===== src/rtl/guitar_fx_pkg.sv =====
// Shared definitions for the guitar effects chain: sample width, unity gain
// and the noise gate state encoding.
package guitar_fx_pkg;

    localparam int unsigned SAMPLE_W_DEF = 24;
    localparam int unsigned GAIN_W       = 9;
    localparam logic [GAIN_W-1:0] UNITY_GAIN = 9'd256;

    typedef enum logic [2:0] {
        StClosed,
        StAttack,
        StOpen,
        StHold,
        StRelease
    } gate_state_e;

endpackage


===== src/rtl/envelope_follower.sv =====
// Peak envelope detector: rectifies the signed input with saturation, jumps to
// new peaks and decays exponentially otherwise.
module envelope_follower
    import guitar_fx_pkg::*;
#(
    parameter int unsigned SAMPLE_W    = SAMPLE_W_DEF,
    parameter int unsigned DECAY_SHIFT = 8
) (
    input  logic                clk,
    input  logic                rst_n,
    input  logic [SAMPLE_W-1:0] sample_i,
    input  logic                valid_i,
    output logic [SAMPLE_W-1:0] env_next_o
);

    localparam logic [SAMPLE_W-1:0] MaxPos = {1'b0, {(SAMPLE_W-1){1'b1}}};
    localparam logic [SAMPLE_W-1:0] MinNeg = {1'b1, {(SAMPLE_W-1){1'b0}}};

    logic [SAMPLE_W-1:0] abs_val;
    logic [SAMPLE_W-1:0] env_d;
    logic [SAMPLE_W-1:0] env_q;

    always_comb begin
        // The most negative code has no positive twin, so pin it to full scale.
        if (sample_i == MinNeg) begin
            abs_val = MaxPos;
        end else if (sample_i[SAMPLE_W-1]) begin
            abs_val = -sample_i;
        end else begin
            abs_val = sample_i;
        end

        if (abs_val > env_q) begin
            env_d = abs_val;
        end else begin
            env_d = env_q - (env_q >> DECAY_SHIFT);
        end
    end

    always_ff @(posedge clk or negedge rst_n) begin
        if (!rst_n) begin
            env_q <= '0;
        end else if (valid_i) begin
            env_q <= env_d;
        end
    end

    assign env_next_o = env_d;

endmodule


===== src/rtl/noise_gate.sv =====
// Envelope-driven noise gate with attack/hold/release gain ramp and bypass.
// Output is registered one clock after each qualified input sample.
module noise_gate
    import guitar_fx_pkg::*;
#(
    parameter int unsigned          SAMPLE_W     = SAMPLE_W_DEF,
    parameter logic [SAMPLE_W-1:0]  OPEN_TH      = 24'h010000,
    parameter logic [SAMPLE_W-1:0]  CLOSE_TH     = 24'h008000,
    parameter int unsigned          HOLD_SAMPLES = 2400,
    parameter int unsigned          ATK_STEP     = 16,
    parameter int unsigned          REL_STEP     = 1,
    parameter int unsigned          DECAY_SHIFT  = 8
) (
    input  logic                clk,
    input  logic                rst_n,
    input  logic [SAMPLE_W-1:0] sample_in,
    input  logic                sample_valid,
    input  logic                enable,
    output logic [SAMPLE_W-1:0] sample_out,
    output logic                out_valid,
    output logic                gate_open
);

    localparam int unsigned      HoldW    = $clog2(HOLD_SAMPLES + 2);
    localparam logic [HoldW-1:0] HoldInit = HoldW'(HOLD_SAMPLES);
    localparam logic [9:0]       Unity10  = {1'b0, UNITY_GAIN};
    localparam logic [9:0]       AtkStep  = 10'(ATK_STEP);
    localparam logic [9:0]       RelStep  = 10'(REL_STEP);

    gate_state_e         state_q;
    logic [GAIN_W-1:0]   gain_q;
    logic [HoldW-1:0]    hold_cnt_q;
    logic                gate_open_q;
    logic [SAMPLE_W-1:0] sample_out_q;
    logic                out_valid_q;

    logic [SAMPLE_W-1:0] env_next;
    logic                opening;
    logic                closing;
    logic [9:0]          gain_up;
    logic [GAIN_W-1:0]   gain_dn;
    logic                at_unity;

    envelope_follower #(
        .SAMPLE_W    (SAMPLE_W),
        .DECAY_SHIFT (DECAY_SHIFT)
    ) u_env (
        .clk        (clk),
        .rst_n      (rst_n),
        .sample_i   (sample_in),
        .valid_i    (sample_valid),
        .env_next_o (env_next)
    );

    always_comb begin
        opening = (env_next >= OPEN_TH);
        closing = (env_next < CLOSE_TH);

        gain_up = {1'b0, gain_q} + AtkStep;
        if (gain_up > Unity10) begin
            gain_up = Unity10;
        end
        at_unity = (gain_up == Unity10);

        if ({1'b0, gain_q} > RelStep) begin
            gain_dn = gain_q - RelStep[GAIN_W-1:0];
        end else begin
            gain_dn = '0;
        end
    end

    // Entering ATTACK applies the first attack step on the same sample.
    always_ff @(posedge clk or negedge rst_n) begin
        if (!rst_n) begin
            state_q     <= StClosed;
            gain_q      <= '0;
            hold_cnt_q  <= '0;
            gate_open_q <= 1'b0;
        end else if (sample_valid) begin
            unique case (state_q)
                StClosed: begin
                    if (opening) begin
                        gain_q      <= gain_up[GAIN_W-1:0];
                        state_q     <= at_unity ? StOpen : StAttack;
                        gate_open_q <= 1'b1;
                    end
                end
                StAttack: begin
                    gain_q <= gain_up[GAIN_W-1:0];
                    if (at_unity) begin
                        state_q <= StOpen;
                    end
                end
                StOpen: begin
                    if (closing) begin
                        state_q    <= StHold;
                        hold_cnt_q <= HoldInit;
                    end
                end
                StHold: begin
                    if (opening) begin
                        state_q <= StOpen;
                    end else if (hold_cnt_q == '0) begin
                        state_q     <= StRelease;
                        gate_open_q <= 1'b0;
                    end else begin
                        hold_cnt_q <= hold_cnt_q - HoldW'(1);
                    end
                end
                StRelease: begin
                    if (opening) begin
                        gain_q      <= gain_up[GAIN_W-1:0];
                        state_q     <= at_unity ? StOpen : StAttack;
                        gate_open_q <= 1'b1;
                    end else begin
                        gain_q <= gain_dn;
                        if (gain_dn == '0) begin
                            state_q <= StClosed;
                        end
                    end
                end
                default: begin
                    state_q     <= StClosed;
                    gain_q      <= '0;
                    gate_open_q <= 1'b0;
                end
            endcase
        end
    end

    logic signed [SAMPLE_W+9:0] product;
    logic                       unused_product;

    assign product        = $signed(sample_in) * $signed({1'b0, gain_q});
    assign unused_product = ^{product[SAMPLE_W+9:SAMPLE_W+8], product[7:0]};

    always_ff @(posedge clk or negedge rst_n) begin
        if (!rst_n) begin
            sample_out_q <= '0;
            out_valid_q  <= 1'b0;
        end else begin
            out_valid_q <= sample_valid;
            if (sample_valid) begin
                sample_out_q <= enable ? product[SAMPLE_W+7:8] : sample_in;
            end
        end
    end

    assign sample_out = sample_out_q;
    assign out_valid  = out_valid_q;
    assign gate_open  = gate_open_q;

endmodule


===== config.mk =====
export PLATFORM = asap7
export DESIGN_NAME = noise_gate
export DESIGN_NICKNAME = d
export VERILOG_FILES = /design/src/rtl/guitar_fx_pkg.sv /design/src/rtl/envelope_follower.sv /design/src/rtl/noise_gate.sv
export SDC_FILE = /design/constraint.sdc
export NUM_CORES = 1
export LEC_CHECK = 0
export BUFFER_PORTS_ARGS = -buffer_cell BUFx4_ASAP7_75t_R
export CORE_UTILIZATION = 56
export CORNER = TC
export DETAILED_ROUTE_END_ITERATION = 7
export PLACE_DENSITY_LB_ADDON = 0.25
export SETUP_SLACK_MARGIN = 10.0
export SYNTH_ARGS = -nofsm -noshare
export SYNTH_HDL_FRONTEND = slang
export SYNTH_SLANG_ARGS = --single-unit

===== constraint.sdc =====
# times in ps, capacitances in fF
create_clock -name clk -period 960 [get_ports clk]
set_input_delay 144 -clock clk [delete_from_list [all_inputs] [get_ports clk]]
set_output_delay 144 -clock clk [all_outputs]
set_load 2 [all_outputs]

===== asap7_excerpts/config.mk =====
# Excerpt of asap7/config.mk
# A value set with ?= is a default, which the design's own settings replace.
export DONT_USE_CELLS          = *x1p*_ASAP7* *xp*_ASAP7*
export DONT_USE_CELLS          += SDF* ICG*
export IO_PLACER_H             ?= M4
export IO_PLACER_V             ?= M5
export MIN_ROUTING_LAYER       ?= M2
export MIN_CLK_ROUTING_LAYER   ?= M4
export MAX_ROUTING_LAYER       ?= M7

===== asap7_excerpts/tech.lef =====
# Excerpt of asap7/lef/asap7_tech_1x_201209.lef
LAYER M2
  TYPE ROUTING ;
  DIRECTION HORIZONTAL ;
  WIDTH 0.018 ;
  PITCH 0.045 0.036 ;
END M2
LAYER M3
  TYPE ROUTING ;
  DIRECTION VERTICAL ;
  PITCH 0.036 ;
  WIDTH 0.018 ;
END M3
LAYER M4
  TYPE ROUTING ;
  DIRECTION HORIZONTAL ;
  PITCH 0.048 ;
  WIDTH 0.024 ;
END M4
LAYER M5
  TYPE ROUTING ;
  DIRECTION VERTICAL ;
  PITCH 0.048 ;
  WIDTH 0.024 ;
END M5
LAYER M6
  TYPE ROUTING ;
  DIRECTION HORIZONTAL ;
  PITCH 0.064 ;
  WIDTH 0.032 ;
END M6
LAYER M7
  TYPE ROUTING ;
  DIRECTION VERTICAL ;
  PITCH 0.064 ;
  WIDTH 0.032 ;
  TYPE ROUTING ;
  DIRECTION VERTICAL ;
END M7
# Excerpt of asap7/lef/asap7sc7p5t_28_R_1x_220121a.lef
SITE asap7sc7p5t
  CLASS CORE ;
  SIZE 0.054 BY 0.270 ;
END asap7sc7p5t

===== asap7_excerpts/setRC.tcl =====
# Excerpt of asap7/setRC.tcl
# Resistance in kohm and capacitance in fF, per um of wire. Final timing uses extracted values instead.
set_layer_rc -layer M2 -resistance 4.62311E-02 -capacitance 1.84542E-01
set_layer_rc -layer M3 -resistance 3.63251E-02 -capacitance 1.53955E-01
set_layer_rc -layer M4 -resistance 2.03083E-02 -capacitance 1.89434E-01
set_layer_rc -layer M5 -resistance 1.93005E-02 -capacitance 1.71593E-01
set_layer_rc -layer M6 -resistance 1.18619E-02 -capacitance 1.76146E-01
set_layer_rc -layer M7 -resistance 1.25311E-02 -capacitance 1.47030E-01
set_wire_rc -signal -resistance 3.23151E-02 -capacitance 1.73323E-01
set_wire_rc -clock -resistance 5.13971E-02 -capacitance 1.44549E-01

===== asap7_excerpts/cells.lib =====
/* Parts of the Liberty data used for synthesis and timing (excerpt, values as in the source). It
   holds, for a selection of cell families, the type with the most instances after synthesis (run
   1). Some cells of the worst setup path after synthesis (run 1) are included. Some of that path's
   arcs have their delay table, with only the index points near the path's slews and loads. Where
   several tables fit an arc's edges, the slowest sets its delay; tables that set no delay on this
   path are left out. Units and nominal conditions, the same in each file, are given once.
   Everything else is left out. */
/* asap7/lib/NLDM/asap7sc7p5t_INVBUF_RVT_TT_nldm_220122.lib.gz */
library (asap7sc7p5t_INVBUF_RVT_TT_nldm_211120) {
  delay_model : table_lookup;
  capacitive_load_unit (1,ff);
  leakage_power_unit : "1pW";
  time_unit : "1ps";
  voltage_unit : "1V";
  nom_temperature : 25;
  nom_voltage : 0.7;
  operating_conditions (PVT_0P7V_25C) {
    process : 1;
    temperature : 25;
    voltage : 0.7;
  }
  lu_table_template (delay_template_7x7_x1) {
    variable_1 : input_net_transition;
    variable_2 : total_output_net_capacitance;
  }
  cell (BUFx2_ASAP7_75t_R) {
    area : 0.0729;
    pin (Y) {
      direction : output;
      function : "A";
      max_capacitance : 92.16;
      timing () {
        related_pin : "A";
        timing_sense : positive_unate;
        timing_type : combinational;
        cell_rise (delay_template_7x7_x1) {
          index_1 ("5, 10, 20, 40");
          index_2 ("2.88, 5.76, 11.52");
          values ( \
            "20.4947, 26.5415, 38.1179", \
            "22.2233, 28.3809, 39.8884", \
            "25.515, 31.5351, 43.0399", \
            "31.04, 37.1229, 48.6769" \
          );
        }
      }
    }
    pin (A) {
      direction : input;
      capacitance : 0.534279;
    }
  }
  cell (INVx1_ASAP7_75t_R) {
    area : 0.04374;
    leakage_power () {
      value : 51.1588;
    }
    pin (Y) {
      direction : output;
      function : "!A";
      max_capacitance : 46.08;
    }
    pin (A) {
      direction : input;
      capacitance : 0.619928;
    }
  }
}
/* asap7/lib/NLDM/asap7sc7p5t_OA_RVT_TT_nldm_211120.lib.gz */
library (asap7sc7p5t_OA_RVT_TT_nldm_211120) {
  lu_table_template (delay_template_7x7_x1) {
    variable_1 : input_net_transition;
    variable_2 : total_output_net_capacitance;
  }
  cell (OA211x2_ASAP7_75t_R) {
    area : 0.11664;
    pin (Y) {
      direction : output;
      function : "(A1 * B * C) + (A2 * B * C)";
      max_capacitance : 92.16;
      timing () {
        related_pin : "B";
        timing_sense : positive_unate;
        timing_type : combinational;
        when : "(A1 * A2 * C)";
        cell_fall (delay_template_7x7_x1) {
          index_1 ("5, 10");
          index_2 ("1.44, 2.88, 5.76");
          values ( \
            "35.09, 39.0991, 45.5272", \
            "36.8354, 40.8781, 47.2683" \
          );
        }
      }
    }
    pin (A1) {
      direction : input;
      capacitance : 0.488092;
    }
    pin (A2) {
      direction : input;
      capacitance : 0.516908;
    }
    pin (B) {
      direction : input;
      capacitance : 0.393812;
    }
    pin (C) {
      direction : input;
      capacitance : 0.404454;
    }
  }
}
/* asap7/lib/NLDM/asap7sc7p5t_SIMPLE_RVT_TT_nldm_211120.lib.gz */
library (asap7sc7p5t_SIMPLE_RVT_TT_nldm_211120) {
  lu_table_template (delay_template_7x7_x1) {
    variable_1 : input_net_transition;
    variable_2 : total_output_net_capacitance;
  }
  cell (AND2x2_ASAP7_75t_R) {
    area : 0.08748;
    leakage_power () {
      value : 149.786;
    }
    pin (Y) {
      direction : output;
      function : "(A * B)";
      max_capacitance : 92.16;
      timing () {
        related_pin : "B";
        timing_sense : positive_unate;
        timing_type : combinational;
        cell_rise (delay_template_7x7_x1) {
          index_1 ("20, 40, 80");
          index_2 ("1.44, 2.88");
          values ( \
            "24.0901, 27.6689", \
            "29.1856, 32.8519", \
            "35.9253, 39.6315" \
          );
        }
      }
    }
    pin (A) {
      direction : input;
      capacitance : 0.483326;
    }
    pin (B) {
      direction : input;
      capacitance : 0.526322;
    }
  }
  cell (FAx1_ASAP7_75t_R) {
    area : 0.20412;
    leakage_power () {
      value : 212.189;
    }
    pin (CON) {
      direction : output;
      function : "(!A * !B) + (!A * !CI) + (!B * !CI)";
      max_capacitance : 46.08;
    }
    pin (SN) {
      direction : output;
      function : "(A * B * !CI) + (A * !B * CI) + (!A * B * CI) + (!A * !B * !CI)";
      max_capacitance : 46.08;
      timing () {
        related_pin : "B";
        timing_sense : non_unate;
        timing_type : combinational;
        cell_fall (delay_template_7x7_x1) {
          index_1 ("20, 40, 80");
          index_2 ("0.72, 1.44, 2.88");
          values ( \
            "41.1513, 55.1038, 82.0591", \
            "47.3629, 61.1132, 88.0844", \
            "58.2256, 73.4846, 101.631" \
          );
        }
      }
    }
    pin (A) {
      direction : input;
      capacitance : 1.82696;
    }
    pin (B) {
      direction : input;
      capacitance : 1.99671;
    }
    pin (CI) {
      direction : input;
      capacitance : 1.49446;
    }
  }
  cell (NAND2x1_ASAP7_75t_R) {
    area : 0.08748;
    pin (Y) {
      direction : output;
      function : "(!A) + (!B)";
      max_capacitance : 46.08;
      timing () {
        related_pin : "A";
        timing_sense : negative_unate;
        timing_type : combinational;
        cell_fall (delay_template_7x7_x1) {
          index_1 ("20, 40");
          index_2 ("0.72, 1.44, 2.88");
          values ( \
            "10.6367, 13.1409, 17.5877", \
            "13.2224, 16.3091, 21.5071" \
          );
        }
      }
    }
    pin (A) {
      direction : input;
      capacitance : 0.990183;
    }
    pin (B) {
      direction : input;
      capacitance : 0.990331;
    }
  }
  cell (XOR2x2_ASAP7_75t_R) {
    area : 0.16038;
    pin (Y) {
      direction : output;
      function : "(A * !B) + (!A * B)";
      max_capacitance : 92.16;
      timing () {
        related_pin : "B";
        timing_sense : negative_unate;
        timing_type : combinational;
        when : "A";
        cell_rise (delay_template_7x7_x1) {
          index_1 ("40, 80, 160");
          index_2 ("2.88, 5.76");
          values ( \
            "47.4716, 53.9766", \
            "55.7896, 62.2897", \
            "67.7605, 74.2719" \
          );
        }
      }
    }
    pin (A) {
      direction : input;
      capacitance : 0.920837;
    }
    pin (B) {
      direction : input;
      capacitance : 0.972031;
    }
  }
}

# Yosys cells after proc, flatten, opt, wreduce, memory -nomap -nowiden

Index checks and enable logic that the tools add are counted.

$add $sub $neg: 5
Multipliers: 1
Divide/modulo/power cells: 0
Order comparisons: 5
Eq/ne operators: 15
Shifts and indexed selects: 0
Mux-type cells: 26
Bitwise operators: 2
Reductions and logical operators: 11

Operator list:

| operator                | count |
|---|---|
| $mux W24                | 4 |
| $mux W12                | 3 |
| $pmux W9 S4             | 1 |
| $mul A24 B10 Y32        | 1 |
| $mux W9                 | 3 |
| $eq A24 B24 Y1 const B  | 1 |
| $ge A24 B17 Y1 const B  | 1 |
| $gt A24 B24 Y1          | 1 |
| $lt A24 B16 Y1 const B  | 1 |
| $neg A24 Y24            | 1 |
| $pmux W12 S2            | 1 |
| $sub A24 B16 Y24        | 1 |
| $mux W3                 | 7 |
| $pmux W3 S5             | 1 |
| $logic_not A12 Y1       | 1 |
| $ne A2 B2 Y1 const B    | 6 |
| $sub A12 B1 Y12 const B | 1 |
| $add A9 B5 Y10 const B  | 1 |
| $eq A10 B9 Y1 const B   | 1 |
| $gt A10 B9 Y1 const B   | 1 |
| $mux W10                | 1 |
| $reduce_and A5 Y1       | 2 |
| $gt A9 B1 Y1 const B    | 1 |
| $logic_not A9 Y1        | 1 |
| 15 further kinds        | 22 |

Bits in registers: 74
Bits in latches: 0
RAM bits: 0
ROM bits: 0
Input bits: 28
Output and inout port bits: 26
Word-level logic and storage cells: 72
Memories kept: 0

# Depth between registers and ports, before layout

Gate-level depths: netlist (run 1).

Depth in word-level cells: 8
Mapped depth: 26
Mapped depth without buffers: 24

# Cells and area by module

Synthesis (run 1) repeated with hierarchy kept, for this count alone.

Cells, all modules: 1894
Area, all modules: 216.192 µm²

By module, submodules not included:

| module            | times used | cells each | area each (µm²) | sequential area each (µm²) |
|---|---|---|---|---|
| noise_gate        | 1          | 1348       | 149.139         | 18.954 |
| envelope_follower | 1          | 546        | 67.053          | 9.098 |

# Worst setup path before layout (run 1)

OpenSTA, ideal clock, no wires.

Path kind: input port to flip-flop
Start: in sample_in[13]
End: reg sample_out_q[16], in the netlist sample_out[16]
Setup time: 8.7 ps
Arrival time: 872.5 ps
Required time: 951.3 ps
Slack: 78.8 ps
Stages: 25
Buffers on the path: 3
Cell sequence: BUFx2 -> BUFx2 -> BUFx2 -> AND2x2 -> FAx1 -> INVx1 -> FAx1 -> INVx1 -> FAx1 -> INVx1 -> FAx1 -> INVx1 -> FAx1 -> XOR2x2 -> NAND2x1 -> OR3x1 -> OA21x2 -> AO21x1 -> OA211x2 -> NAND2x1 -> NAND2x1 -> NAND2x1 -> XOR2x2 -> OA211x2 -> AO21x1

Cells in the longest elaborated chain, start to end: 2

RTL lines:

| what                   | RTL line          | text |
|---|---|---|
| start: declaration     | noise_gate.sv:16  | `input logic [SAMPLE_W-1:0] sample_in,` |
| $mul A24 B10 Y32       | noise_gate.sv:134 | `assign product = $signed(sample_in) * $signed({1'b0, gain_q});` |
| $mux W24               | noise_gate.sv:144 | `sample_out_q <= enable ? product[SAMPLE_W+7:8] : sample_in;` |
| end signal: assignment | noise_gate.sv:144 |  |
| end: declaration       | noise_gate.sv:34  | `logic [SAMPLE_W-1:0] sample_out_q;` |

No other way between the ends.
A chain may end at the register's enable or synchronous reset.

# Worst setup path in the final report (run 1)

Start: reg gain_q[5]
End: reg sample_out_q[16], in the netlist sample_out[16]

Cells in the longest elaborated chain, start to end: 2

RTL lines:

| what                     | RTL line          | text |
|---|---|---|
| start: declaration       | noise_gate.sv:31  | `logic [GAIN_W-1:0] gain_q;` |
| start signal: assignment | noise_gate.sv:83  | `gain_q <= gain_up[GAIN_W-1:0];` |
| start signal: assignment | noise_gate.sv:89  | `gain_q <= gain_up[GAIN_W-1:0];` |
| start signal: assignment | noise_gate.sv:112 | `gain_q <= gain_up[GAIN_W-1:0];` |
| $mul A24 B10 Y32         | noise_gate.sv:134 |  |
| $mux W24                 | noise_gate.sv:144 |  |

No other way between the ends.

# Use of the excerpt's cells after synthesis (run 1)

Cells by type:

| cell             | count | area of all instances (µm²) |
|---|---|---|
| INVx1            | 366   | 16.009 |
| AND2x2           | 210   | 18.371 |
| FAx1             | 162   | 33.067 |
| BUFx2            | 117   | 8.529 |
| NAND2x1          | 86    | 7.523 |
| OA211x2          | 62    | 7.232 |
| XOR2x2           | 47    | 7.538 |
| other types (45) | 838   | 116.013 |
| total            | 1888  | 214.282 |

# Worst setup path after synthesis (run 1), arc by arc

OpenSTA, ideal clock, no wires.

Path kind: input port to flip-flop
Arrival at the input port: 144.0 ps

Arcs:

| cell    | timing arc | transitions | slew at the input (ps) | fanout | output load (fF) | arc delay (ps) | output arrival (ps) |
|---|---|---|---|---|---|---|---|
| BUFx2   | A->Y       | rise->rise  | 0.0                    | 9      | 6.02             | 25.2           | 169.2 |
| BUFx2   | A->Y       | rise->rise  | 30.0                   | 10     | 6.64             | 36.1           | 205.3 |
| BUFx2   | A->Y       | rise->rise  | 32.9                   | 10     | 5.39             | 34.4           | 239.7 |
| AND2x2  | B->Y       | rise->rise  | 27.7                   | 1      | 1.82             | 27.0           | 266.7 |
| FAx1    | A->SN      | rise->fall  | 13.8                   | 1      | 0.62             | 38.5           | 305.2 |
| INVx1   | A->Y       | fall->rise  | 24.1                   | 1      | 1.49             | 16.6           | 321.8 |
| FAx1    | CI->SN     | rise->fall  | 19.4                   | 1      | 0.62             | 38.8           | 360.6 |
| INVx1   | A->Y       | fall->rise  | 25.1                   | 1      | 1.49             | 16.9           | 377.5 |
| FAx1    | CI->SN     | rise->fall  | 19.6                   | 1      | 0.62             | 38.9           | 416.4 |
| INVx1   | A->Y       | fall->rise  | 25.1                   | 1      | 2.00             | 19.1           | 435.5 |
| FAx1    | B->SN      | rise->fall  | 23.5                   | 1      | 0.62             | 40.3           | 475.8 |
| INVx1   | A->Y       | fall->rise  | 25.2                   | 1      | 2.00             | 19.1           | 494.9 |
| FAx1    | B->SN      | rise->fall  | 23.5                   | 3      | 2.61             | 78.1           | 573.0 |
| XOR2x2  | B->Y       | fall->rise  | 58.7                   | 4      | 3.70             | 53.2           | 626.2 |
| NAND2x1 | A->Y       | rise->fall  | 23.5                   | 3      | 1.67             | 14.4           | 640.6 |
| OR3x1   | A->Y       | fall->fall  | 16.5                   | 2      | 1.14             | 30.7           | 671.4 |
| OA21x2  | A2->Y      | fall->fall  | 14.8                   | 1      | 0.57             | 24.5           | 695.9 |
| AO21x1  | A2->Y      | fall->fall  | 8.5                    | 1      | 0.39             | 18.5           | 714.4 |
| OA211x2 | B->Y       | fall->fall  | 7.8                    | 1      | 0.99             | 34.8           | 749.2 |
| NAND2x1 | B->Y       | fall->rise  | 14.0                   | 3      | 2.52             | 19.0           | 768.2 |
| NAND2x1 | A->Y       | rise->fall  | 29.3                   | 1      | 0.99             | 12.9           | 781.1 |
| NAND2x1 | B->Y       | fall->rise  | 12.3                   | 1      | 0.97             | 12.0           | 793.1 |
| XOR2x2  | B->Y       | rise->fall  | 16.2                   | 1      | 0.52             | 27.2           | 820.3 |
| OA211x2 | A2->Y      | fall->fall  | 8.8                    | 1      | 0.57             | 30.2           | 850.5 |
| AO21x1  | B->Y       | fall->fall  | 12.6                   | 1      | 0.56             | 22.0           | 872.5 |

Arrival time: 872.5 ps
Required time: 951.3 ps
Slack: 78.8 ps

==> impl_results.md, run 1 <==
- CTS tree: done
- Synth area leader: FAx1
- Clk Latency, worst-skew pair: 73 ps
- M3 Wirelength: 2450 microns
- Register area: 28.1 sq um
- Library cells used by synthesis: between 50 and 60
- Final hold vios: 0
- Max Cap Viol: 0
- Max incr delay on CP: ~84 ps
- CTS Buffer Depth: 2
- Setup crit end kind: flip-flop
- Vias in the first global route: 15018
- Core ar.: 379 sq um
- Clock-pin slew on the worst setup and hold paths: 31 ps
- First-pass GRT wire length: 7680 microns
- First DRT Iteration DRCs: 329
- Data arrival, critical path: 968 ps
- Wire length on M2: 1700 microns
- Syn Area/Cell: 0.113 sq um
- DRT Pass-1 Iters: 4
- Crit-path slowest cell: FAx1
- M4 wire length: 504 microns
- DIE WIDTH: 21.6 microns
- Max-slew violations: 0
- Hpwl dp: 3640 microns
- Placed inst area: 219 sq um
- Row count: 72
- Commonest non-fill, non-tap cells in the layout: INVx1, AND2x2, FAx1, OA21x2, XNOR2x2
- Final nets: 2114
- Finished Cell Area: 221 sq um
- Yosys top cell area share: 15.4%
- Synth warn: 1
- GP Congestion: 0.612
- CTS buffer count: 9
- Initial Util: 56.5%
- Hold buffers post-CTS: 0
- Largest net degree at the start of global routing: 75
- Crit start category: flip-flop
- CTS sink cnt: 74
- ANT nets after route: 0
- Root buf cell: BUFx4
- Commonest non-fill, non-tap cell in the layout: INVx1
- Post-synthesis sequential area ratio: about an eighth
- Hold Path Class: reg -> reg
- Top Metal Used: M7
- Total Wirelength: approximately 4800 microns
- Area of the die: 465 sq um
- Actual slew at the worst max-slew pin: 236 ps
- Setup TNS: 0 ps
- Crit path max fanout: 15
- Clock skew: 4.55 ps
- Yosys reg bits: 74
- Vias/cell: 7.73
- Area of the multi-input gates: ~160 sq um
- Worst slew margin: 26.3%
- CP Class: reg -> reg
- CP bufs+invs: 7
- Top-Level Pins: 54
- Tot GR Track Use: 12.8%
- Syn-to-layout area delta: 3.35%
- Layout cell share with drive strength beyond 1: about two fifths
- Post-route minimum period: 899 ps
- Tcrit/Tclk final: 93.6%
- Finish-stage setup viols: 0
- Top cell family by delay on the critical path: adder cells
- DR WL/cell: 2.30 microns
- Post-Syn Area: 214 sq um
- Setup bufs post-CTS: 0
- Inserted Diodes: 0
- Fmax: 1110 MHz
- H-tree depth: 3
- RSZ-0062 raised after global routing: no
- Via count: 16028
- # fillers: 2115
- Area contributors post-synth: FAx1, DFFASRHQNx1, AND2x2, INVx1, XNOR2x2
- DRC: 0
- Cells after Synth: roughly 1900
- GR Overflow Total: 0
- Worst EP required: 1030 ps
- Post_cts resized: 0
- Number of port buffers: 53
- Die Ht: ~22 microns
- Status: completed
flip-flops by register name, indices dropped and copies added, names as in the netlist:
register and count:
hold_cnt_q 12, out_valid 1, gain_q 9, gate_open 1
sample_out 24, state_q 3, u_env.env_q 24
per-layer routing:
| layer | vias up | track usage (%) |
|---|---|---|
| M7 | - | 0.0975 |
| M6 | 2 | 0 |
| M5 | 2 | 2.34 |
| M4 | 101 | 2.21 |
| M3 | 1032 | 26.9 |
| M2 | 9182 | 30.7 |
| M1 | 5709 | - |
synth_stat cells, drive strengths merged:
cell       count
AND3          71
MAJ           41
OA211         62
AOI221         3
FA           162
AOI21         28
DFFASRHQN     74
OR2           66
NOR3           9
NAND2         86
OR5            8
AND5           5
TIEHI          1
OR4           19
OR3           56
AO21          80
INV          367
XNOR2         88
OAI21         31
OA21          92
AO22          19
OA222          1
OA221          1
AOI22          7
NAND3          8
AND4          27
XOR2          47
AO221         11
AO31           6
AO32           5
OA22           1
OAI22         11
OA31          14
OA33           1
AO211          2
NOR2          35
AND2         211
BUF          130
AOI211         2
path summary, 6_finish.rpt:
path / start / endpoint / slack (ps) / depth (start not counted)
min in group asynchronous: rst_n / u_env.env_q[21] / 97 / 1
hold reg to reg: sample_out[3] / sample_out[3] / 57 / 1
max in group asynchronous: rst_n / sample_out[0] / 802 / 1
setup / recovery: gain_q[5] / sample_out[16] / 61 / 25
setup reg to reg: gain_q[5] / sample_out[16] / 61 / 25
hold / removal: sample_out[3] / sample_out[3] / 57 / 1
cell families (layout without fill, tap and decap cells):
family,after synthesis,after routing,synth area share (%)
compound gates,377,377,20.7
xor+xnor,135,135,10.1
fa+ha+maj,203,203,17.9
buf+inv,497,465,12.3
flops,74,74,13.1
other cells,1,74,0.0204
simple gates,601,601,25.8
worst register-to-register path, delay by kind of cell, from the launching register on:
kind,cells,stage delay [ps]
adder cells (fa/ha/maj),5,264
buffers and inverters,7,214
AO/OA/AOI/OAI,5,135
AND/OR/NAND/NOR,6,133
XOR/XNOR,2,88
flip-flops,1,62
per-stage QoR:
stage	worst slack (ps)	hold WS, ps	utilization [%]	instances
after floorplan	78.8	56.0	-	1961
after global placement	75.4	59.1	57.9	2057
after detailed placement	61.8	58.6	57.9	2057
after CTS	67.4	57.0	58.4	2073
after global routing	30.4	59.4	58.4	2073
final	61.3	56.9	58.4	2073
cell type report:
class                           count  area share, %
Clock buffer                        9          0.415
Timing Repair Buffer               82           3.59
Inverter                          367           7.26
Sequential cell                    74           12.7
Multi-Input combinational cell   1316           72.2
Tie cell                           74           1.46
Clock inverter                      7          0.527
Tap cell                          144           1.90
Power of run 1 is left out: the tool's default activity adds up to more than one toggle a clock period on the data nets, which glitch-free logic cannot reach.
==> inputs of run 2 (changes only) <==
--- a/config.mk
+++ b/config.mk
@@ -6,7 +6,7 @@
 export NUM_CORES = 1
 export LEC_CHECK = 0
 export BUFFER_PORTS_ARGS = -buffer_cell BUFx4_ASAP7_75t_R
-export CORE_UTILIZATION = 56
+export CORE_UTILIZATION = 55
 export CORNER = TC
 export DETAILED_ROUTE_END_ITERATION = 7
 export PLACE_DENSITY_LB_ADDON = 0.25
==> run 2 against run 1 <==
Count of clock-buffer cells in the layout is the same. Clock skew grew 1.6 ps. Routed wire length grew 0.19%. Critical path type unchanged. Critical endpoint is now sample_out[20]. Largest cell class unchanged.
==> impl_results.md, run 2 (synthesized netlist as in run 1, its figures left out) <==
- Fmax: between 1000 and 1500 MHz
- Setup bufs post-CTS: 0
- Hpwl dp: 3610 microns
- Post_cts resized: 0
- H-tree depth: 3
- DIE WIDTH: 21.7 microns
- Post-route minimum period: 906 ps
- # fillers: between 2000 and 2500
- Final hold vios: 0
- Syn-to-layout area delta: 3.11%
- Crit start category: flip-flop
- Fin cells: 2067
- GR Overflow Total: 0
- Global route hottest layer: M2
- CTS Buffer Depth: 2
- Clock skew: 6.15 ps
- Commonest non-fill, non-tap cell in the layout: INVx1
- Top-Level Pins: 54
- Area of the die: 473 sq um
- Total Wirelength: roughly 4800 microns
- Worst slew margin: 27.5%
- Placed cells: 2051
- Clock-pin slew on the worst setup and hold paths: 32 ps
- Largest net degree at the start of global routing: 75
- M3 global-route usage: between 20% and 30%
- ANT nets after route: 0
- DRT Pass-1 Iters: 4
- Root buf cell: BUFx4
- Actual slew at the worst max-slew pin: 232 ps
- Via count: 16035
- GP Congestion: 0.617
- Setup crit end kind: flip-flop
- Core ar.: roughly 380 sq um
- Row count: 72
- Layout cell share with drive strength beyond 1: 38.3%
- Final nets: 2108
- Initial Util: 55.9%
- Max Cap Viol: 0
- Inserted Diodes: 0
- DR WL/cell: 2.31 microns
- CP Class: reg -> reg
- Hold_ws: 58.5 ps
- Grt M2 use: ~29%
- Finish-stage setup viols: 0
- Number of port buffers: 53
- Vias in the first global route: approximately 15000
- Worst EP required: 1028 ps
- Setup TNS: 0 ps
- Die Ht: 21.7 microns
- Clk Latency, worst-skew pair: 73 ps
- Tot GR Track Use: between 10% and 20%
- Commonest non-fill, non-tap cells in the layout: INVx1, AND2x2, FAx1, OA21x2, XNOR2x2
- RSZ-0062 raised after global routing: no
- CTS sink cnt: 74
- CTS tree: done
- Max-slew violations: 0
- DRC: 0
- Crit path max fanout: 18
- Routing usage on M4: 3.02%
- Status: completed
- Data arrival, critical path: 974 ps
- Hold buffers post-CTS: 0
- CTS buffer count: 9
- First DRT Iteration DRCs: 334
- Hold Path Class: reg -> reg
- Tcrit/Tclk final: approximately 94%
- Vias/cell: 7.76
- First-pass GRT wire length: about 7700 microns
## run 2: metal layers
layer  wire length [microns]  vias up  share of wire (%)
M1                         -     5696                  -
M2                      1700     9206                 36
M3                      2460     1033                 51
M4                       512       98                 11
M5                       101        2                2.1
M6                         0        0                  0
M7                         0        -                  0
## run 2: path summary, 6_finish.rpt
check                      cells after the start               to          start  slack [ps]
setup / recovery                              24   sample_out[20]      gain_q[3]          54
hold / removal                                 1    sample_out[3]  sample_out[3]          59
setup reg to reg                              24   sample_out[20]      gain_q[3]          54
hold reg to reg                                1    sample_out[3]  sample_out[3]          59
max in group asynchronous                      1    sample_out[5]          rst_n         805
min in group asynchronous                      1  u_env.env_q[21]          rst_n         103
## run 2: metrics by stage
step	setup WS [ps]	utilization (%)	cell area (sq um)
CTS	56.6	57.7	221
finish	53.6	57.7	221
global placement	70.4	57.1	219
floorplan	78.8	-	217
detailed placement	64.6	57.1	219
global route	11.8	57.7	221
## run 2: area by class of cell
class                   count  area, sq um  area share, %
well taps                 144         4.20           1.90
repair buffers             76         7.42           3.36
multi-input cells        1316          160           72.4
flip-flops and latches     74         28.1           12.7
clock buffers               9        0.919          0.416
inverters                 367         16.1           7.28
tie cells                  74         3.24           1.46
clock inverters             7         1.17          0.528
## run 2: worst max-delay path, stage by stage, from the launching register on
cell,delay (ps)
DFFASRHQNx1,89
INVx1,77
BUFx3,48
AND2x2,26
FAx1,42
INVx1,19
FAx1,42
INVx1,18
FAx1,43
INVx1,23
FAx1,44
INVx1,20
FAx1,85
OR2x2,42
MAJx2,33
OA21x2,30
MAJx2,29
OA21x2,25
MAJx2,28
MAJx2,29
INVx1,10
AO21x1,17
XOR2x2,27
OA21x2,23
AO21x1,22
Power of run 2 is left out for the same reason.
==> inputs of run 3 (changes only) <==
--- a/config.mk
+++ b/config.mk
@@ -5,7 +5,9 @@
 export SDC_FILE = /design/constraint.sdc
 export NUM_CORES = 1
 export LEC_CHECK = 0
+export ABC_AREA = 1
 export BUFFER_PORTS_ARGS = -buffer_cell BUFx4_ASAP7_75t_R
+export CAP_MARGIN = 20
 export CORE_UTILIZATION = 55
 export CORNER = TC
 export DETAILED_ROUTE_END_ITERATION = 7
==> run 3 against run 2 <==
Critical endpoint is now sample_out[23]. First-iteration DRC count shrank 18%. Setup slack gained 79 ps. Synthesized area increased by 6.4%.
==> impl_results.md, run 3 <==
- Status: completed
- Setup crit end kind: flip-flop
- Final nets: 2372
- CTS buffer count: 9
- Pre-CTS setup slack: 72.6 ps
- Worst vdd ir: 2.20 mV
- Placed inst area: 235 sq um
- DRT Pass-1 Iters: 6
- Total Wirelength: 5020 microns
- CP Class: reg -> reg
- Post_cts resized: 0
- Hold buffers post-CTS: 0
- Number of port buffers: 53
- Yosys top cell area share: 14.5%
- Post-Syn Area: 228 sq um
- Leakage: 188 nW
- Hpwl dp: between 4000 and 5000 microns
- First DRT Iteration DRCs: 273
- Compound-Gate Fraction of Synth Area: 20.4%
- Worst Hold Launch: sample_out[1]
- DR WL/cell: approximately 2.1 microns
- Final hold vios: 0
- Setup bufs post-CTS: 0
- Top FF cell, synth: DFFASRHQNx1
- Worst EP required: 1020 ps
- PwrDens: 4750 nW/um^2
- Vias/cell: ~7.1
- Synth area leader: FAx1
- Finish-stage setup viols: 0
- Crit path max fanout: 15
- R2r setup slk: about 130 ps
- Via count: 16678
- Fmax: 1210 MHz
- Max Cap Viol: 0
- Critical Path Start: gain_q[5]
- Clock skew: a little over 7 ps
- Area of the die: 500 sq um
- H-tree depth: 3
- Reg2Reg Capture Point: sample_out[23]
- Post-synthesis xor/xnor area fraction: 9.56%
- ANT nets after route: 0
- R2R cell count: 21
- Syn-to-layout area delta: 4.13%
- Clock-pin slew on the worst setup and hold paths: 31 ps
- Post-route minimum period: 827 ps
- CP bufs+invs: 6
- Row count: between 70 and 80
- Commonest non-fill, non-tap cell in the layout: INVx1
- Async S/R FF share, synth: 100%
- CTS tree: done
- Largest net degree at the start of global routing: 75
- Top cell family by delay on the critical path: adder cells
- CP cell instances: BUFx3, NOR2x1, FAx1, INVx1, FAx1, INVx1, FAx1, INVx1, FAx1, INVx1, FAx1, XOR2x2, AO21x1, AO21x1, INVx1, OAI21x1, AO221x1, AOI21x1, AND2x2, NOR2x1, OAI21x1
- Hold_ws: around 56 ps
- Simple-gate share of the synthesized area: 30.1%
- Root buf cell: BUFx4
- WHS Endpoint: sample_out[1]
- Library cells used by synthesis: 40
- Hold path depth: 1
- Most numerous cell in the Yosys netlist: INVx1
- CTS sink cnt: between 70 and 80
- Power Total: approximately 1.1 mW
- Tcrit/Tclk final: 86.1%
- Final core occ: between 50 and 60%
- Cells after Synth: 2117
- Commonest non-fill, non-tap cells in the layout: INVx1, NOR2x1, NAND2x1, FAx1, OAI21x1
- Clk Latency, worst-skew pair: 77 ps
- CTS Buffer Depth: 2
- Placed cells: between 2000 and 2500
- Worst slew margin: 22.1%
- DRC: 0
- First-pass GRT wire length: 7970 microns
- Inserted Diodes: 0
- Actual slew at the worst max-slew pin: 249 ps
- Yosys reg bits: 74
- Fin cells: 2337
- GP Congestion: roughly 0.62
- Top-Level Pins: 54
- Layout cell share with drive strength beyond 1: 18.5%
- Crit-path slowest cell: DFFASRHQNx1
- Commonest cells post-synth: INVx1, NOR2x1, NAND2x1
- RSZ-0062 raised after global routing: no
- Post-synthesis adder-cell area fraction: 15.1%
- Core ar.: 411 sq um
- Reg-to-Reg Start: gain_q[5]
- Post-synthesis sequential area ratio: 12.3%
- Die Ht: 22.4 microns
- Crit start category: flip-flop
- Finished Cell Area: roughly 240 sq um
- Hold Path Class: reg -> reg
- Initial Util: 55.5%
- Data arrival, critical path: 887 ps
- Max-slew violations: 0
- Vias in the first global route: ~16000
- DIE WIDTH: 22.4 microns
- Setup TNS: 0 ps
- Synth warn: 1
- GR Overflow Total: 0
- Largest family of logic cells by synthesized area: simple AND/OR/NAND/NOR gates
- Syn Area/Cell: 0.108 sq um
- Max incr delay on CP: 130 ps
- Tot GR Track Use: 12.4%
- Area contributors post-synth: FAx1, NOR2x1, DFFASRHQNx1, INVx1, XOR2x2
- Setup WS post-layout: 133 ps
run 3: changes by cell type after synthesis, moves of 48 or more:
cell	change
AND2x2	-119
AO21x1	+49
AOI21x1	+50
BUFx2	-48
INVx1	+106
NAND2x1	+100
NOR2x1	+320
OA211x2	-59
OA21x2	-58
OAI21x1	+105
OR2x2	-59
XNOR2x2	-66
XOR2x2	+67
run 3: kinds of logic (layout without fill, tap and decap cells):
logic type,after synthesis,count (layout)
simple gates,739,739
other cells,1,74
compound gates,427,427
fa+ha+maj,172,172
buf+inv,568,565
xor+xnor,136,136
flops,74,74
run 3: cell type report:
| type | instances | area [sq um] |
|---|---|---|
| well taps | 150 | 4.37 |
| clock inverters | 7 | 1.18 |
| multi-input cells | 1474 | 171 |
| repair buffers | 75 | 7.57 |
| tie cells | 74 | 3.24 |
| fillers | 2344 | 174 |
| clock buffers | 9 | 0.919 |
| inverters | 474 | 20.8 |
| flip-flops and latches | 74 | 28.1 |
run 3: routing by layer:
| layer | up-vias | track usage [%] | routed length (microns) | share of wire (%) |
|---|---|---|---|---|
| M1 | 6098 | - | - | - |
| M4 | 90 | 3.30 | 587 | 12 |
| M6 | 0 | 0 | 0 | 0 |
| M7 | - | 0 | 0 | 0 |
| M5 | 0 | 1.90 | 86 | 1.7 |
| M2 | 9410 | 28.5 | 1730 | 35 |
| M3 | 1080 | 26.5 | 2610 | 52 |
run 3: worst max path at each step:
stage	to	slack, ps	cells after the start
after CTS	sample_out[23]	143	21
after floorplan	sample_out[22]	150	23
after global routing	sample_out[23]	109	21
after global placement	sample_out[22]	82	23
final	sample_out[23]	133	21
after detailed placement	sample_out[23]	73	22
run 3: where the power goes:
part	internal (mW)	switching [mW]	total, mW
registers	0.121	0.0526	0.174
clock network	0.0218	0.0445	0.0663
logic	0.381	0.507	0.888
total	0.524	0.604	1.13
(Power assumes the default switching activity.)
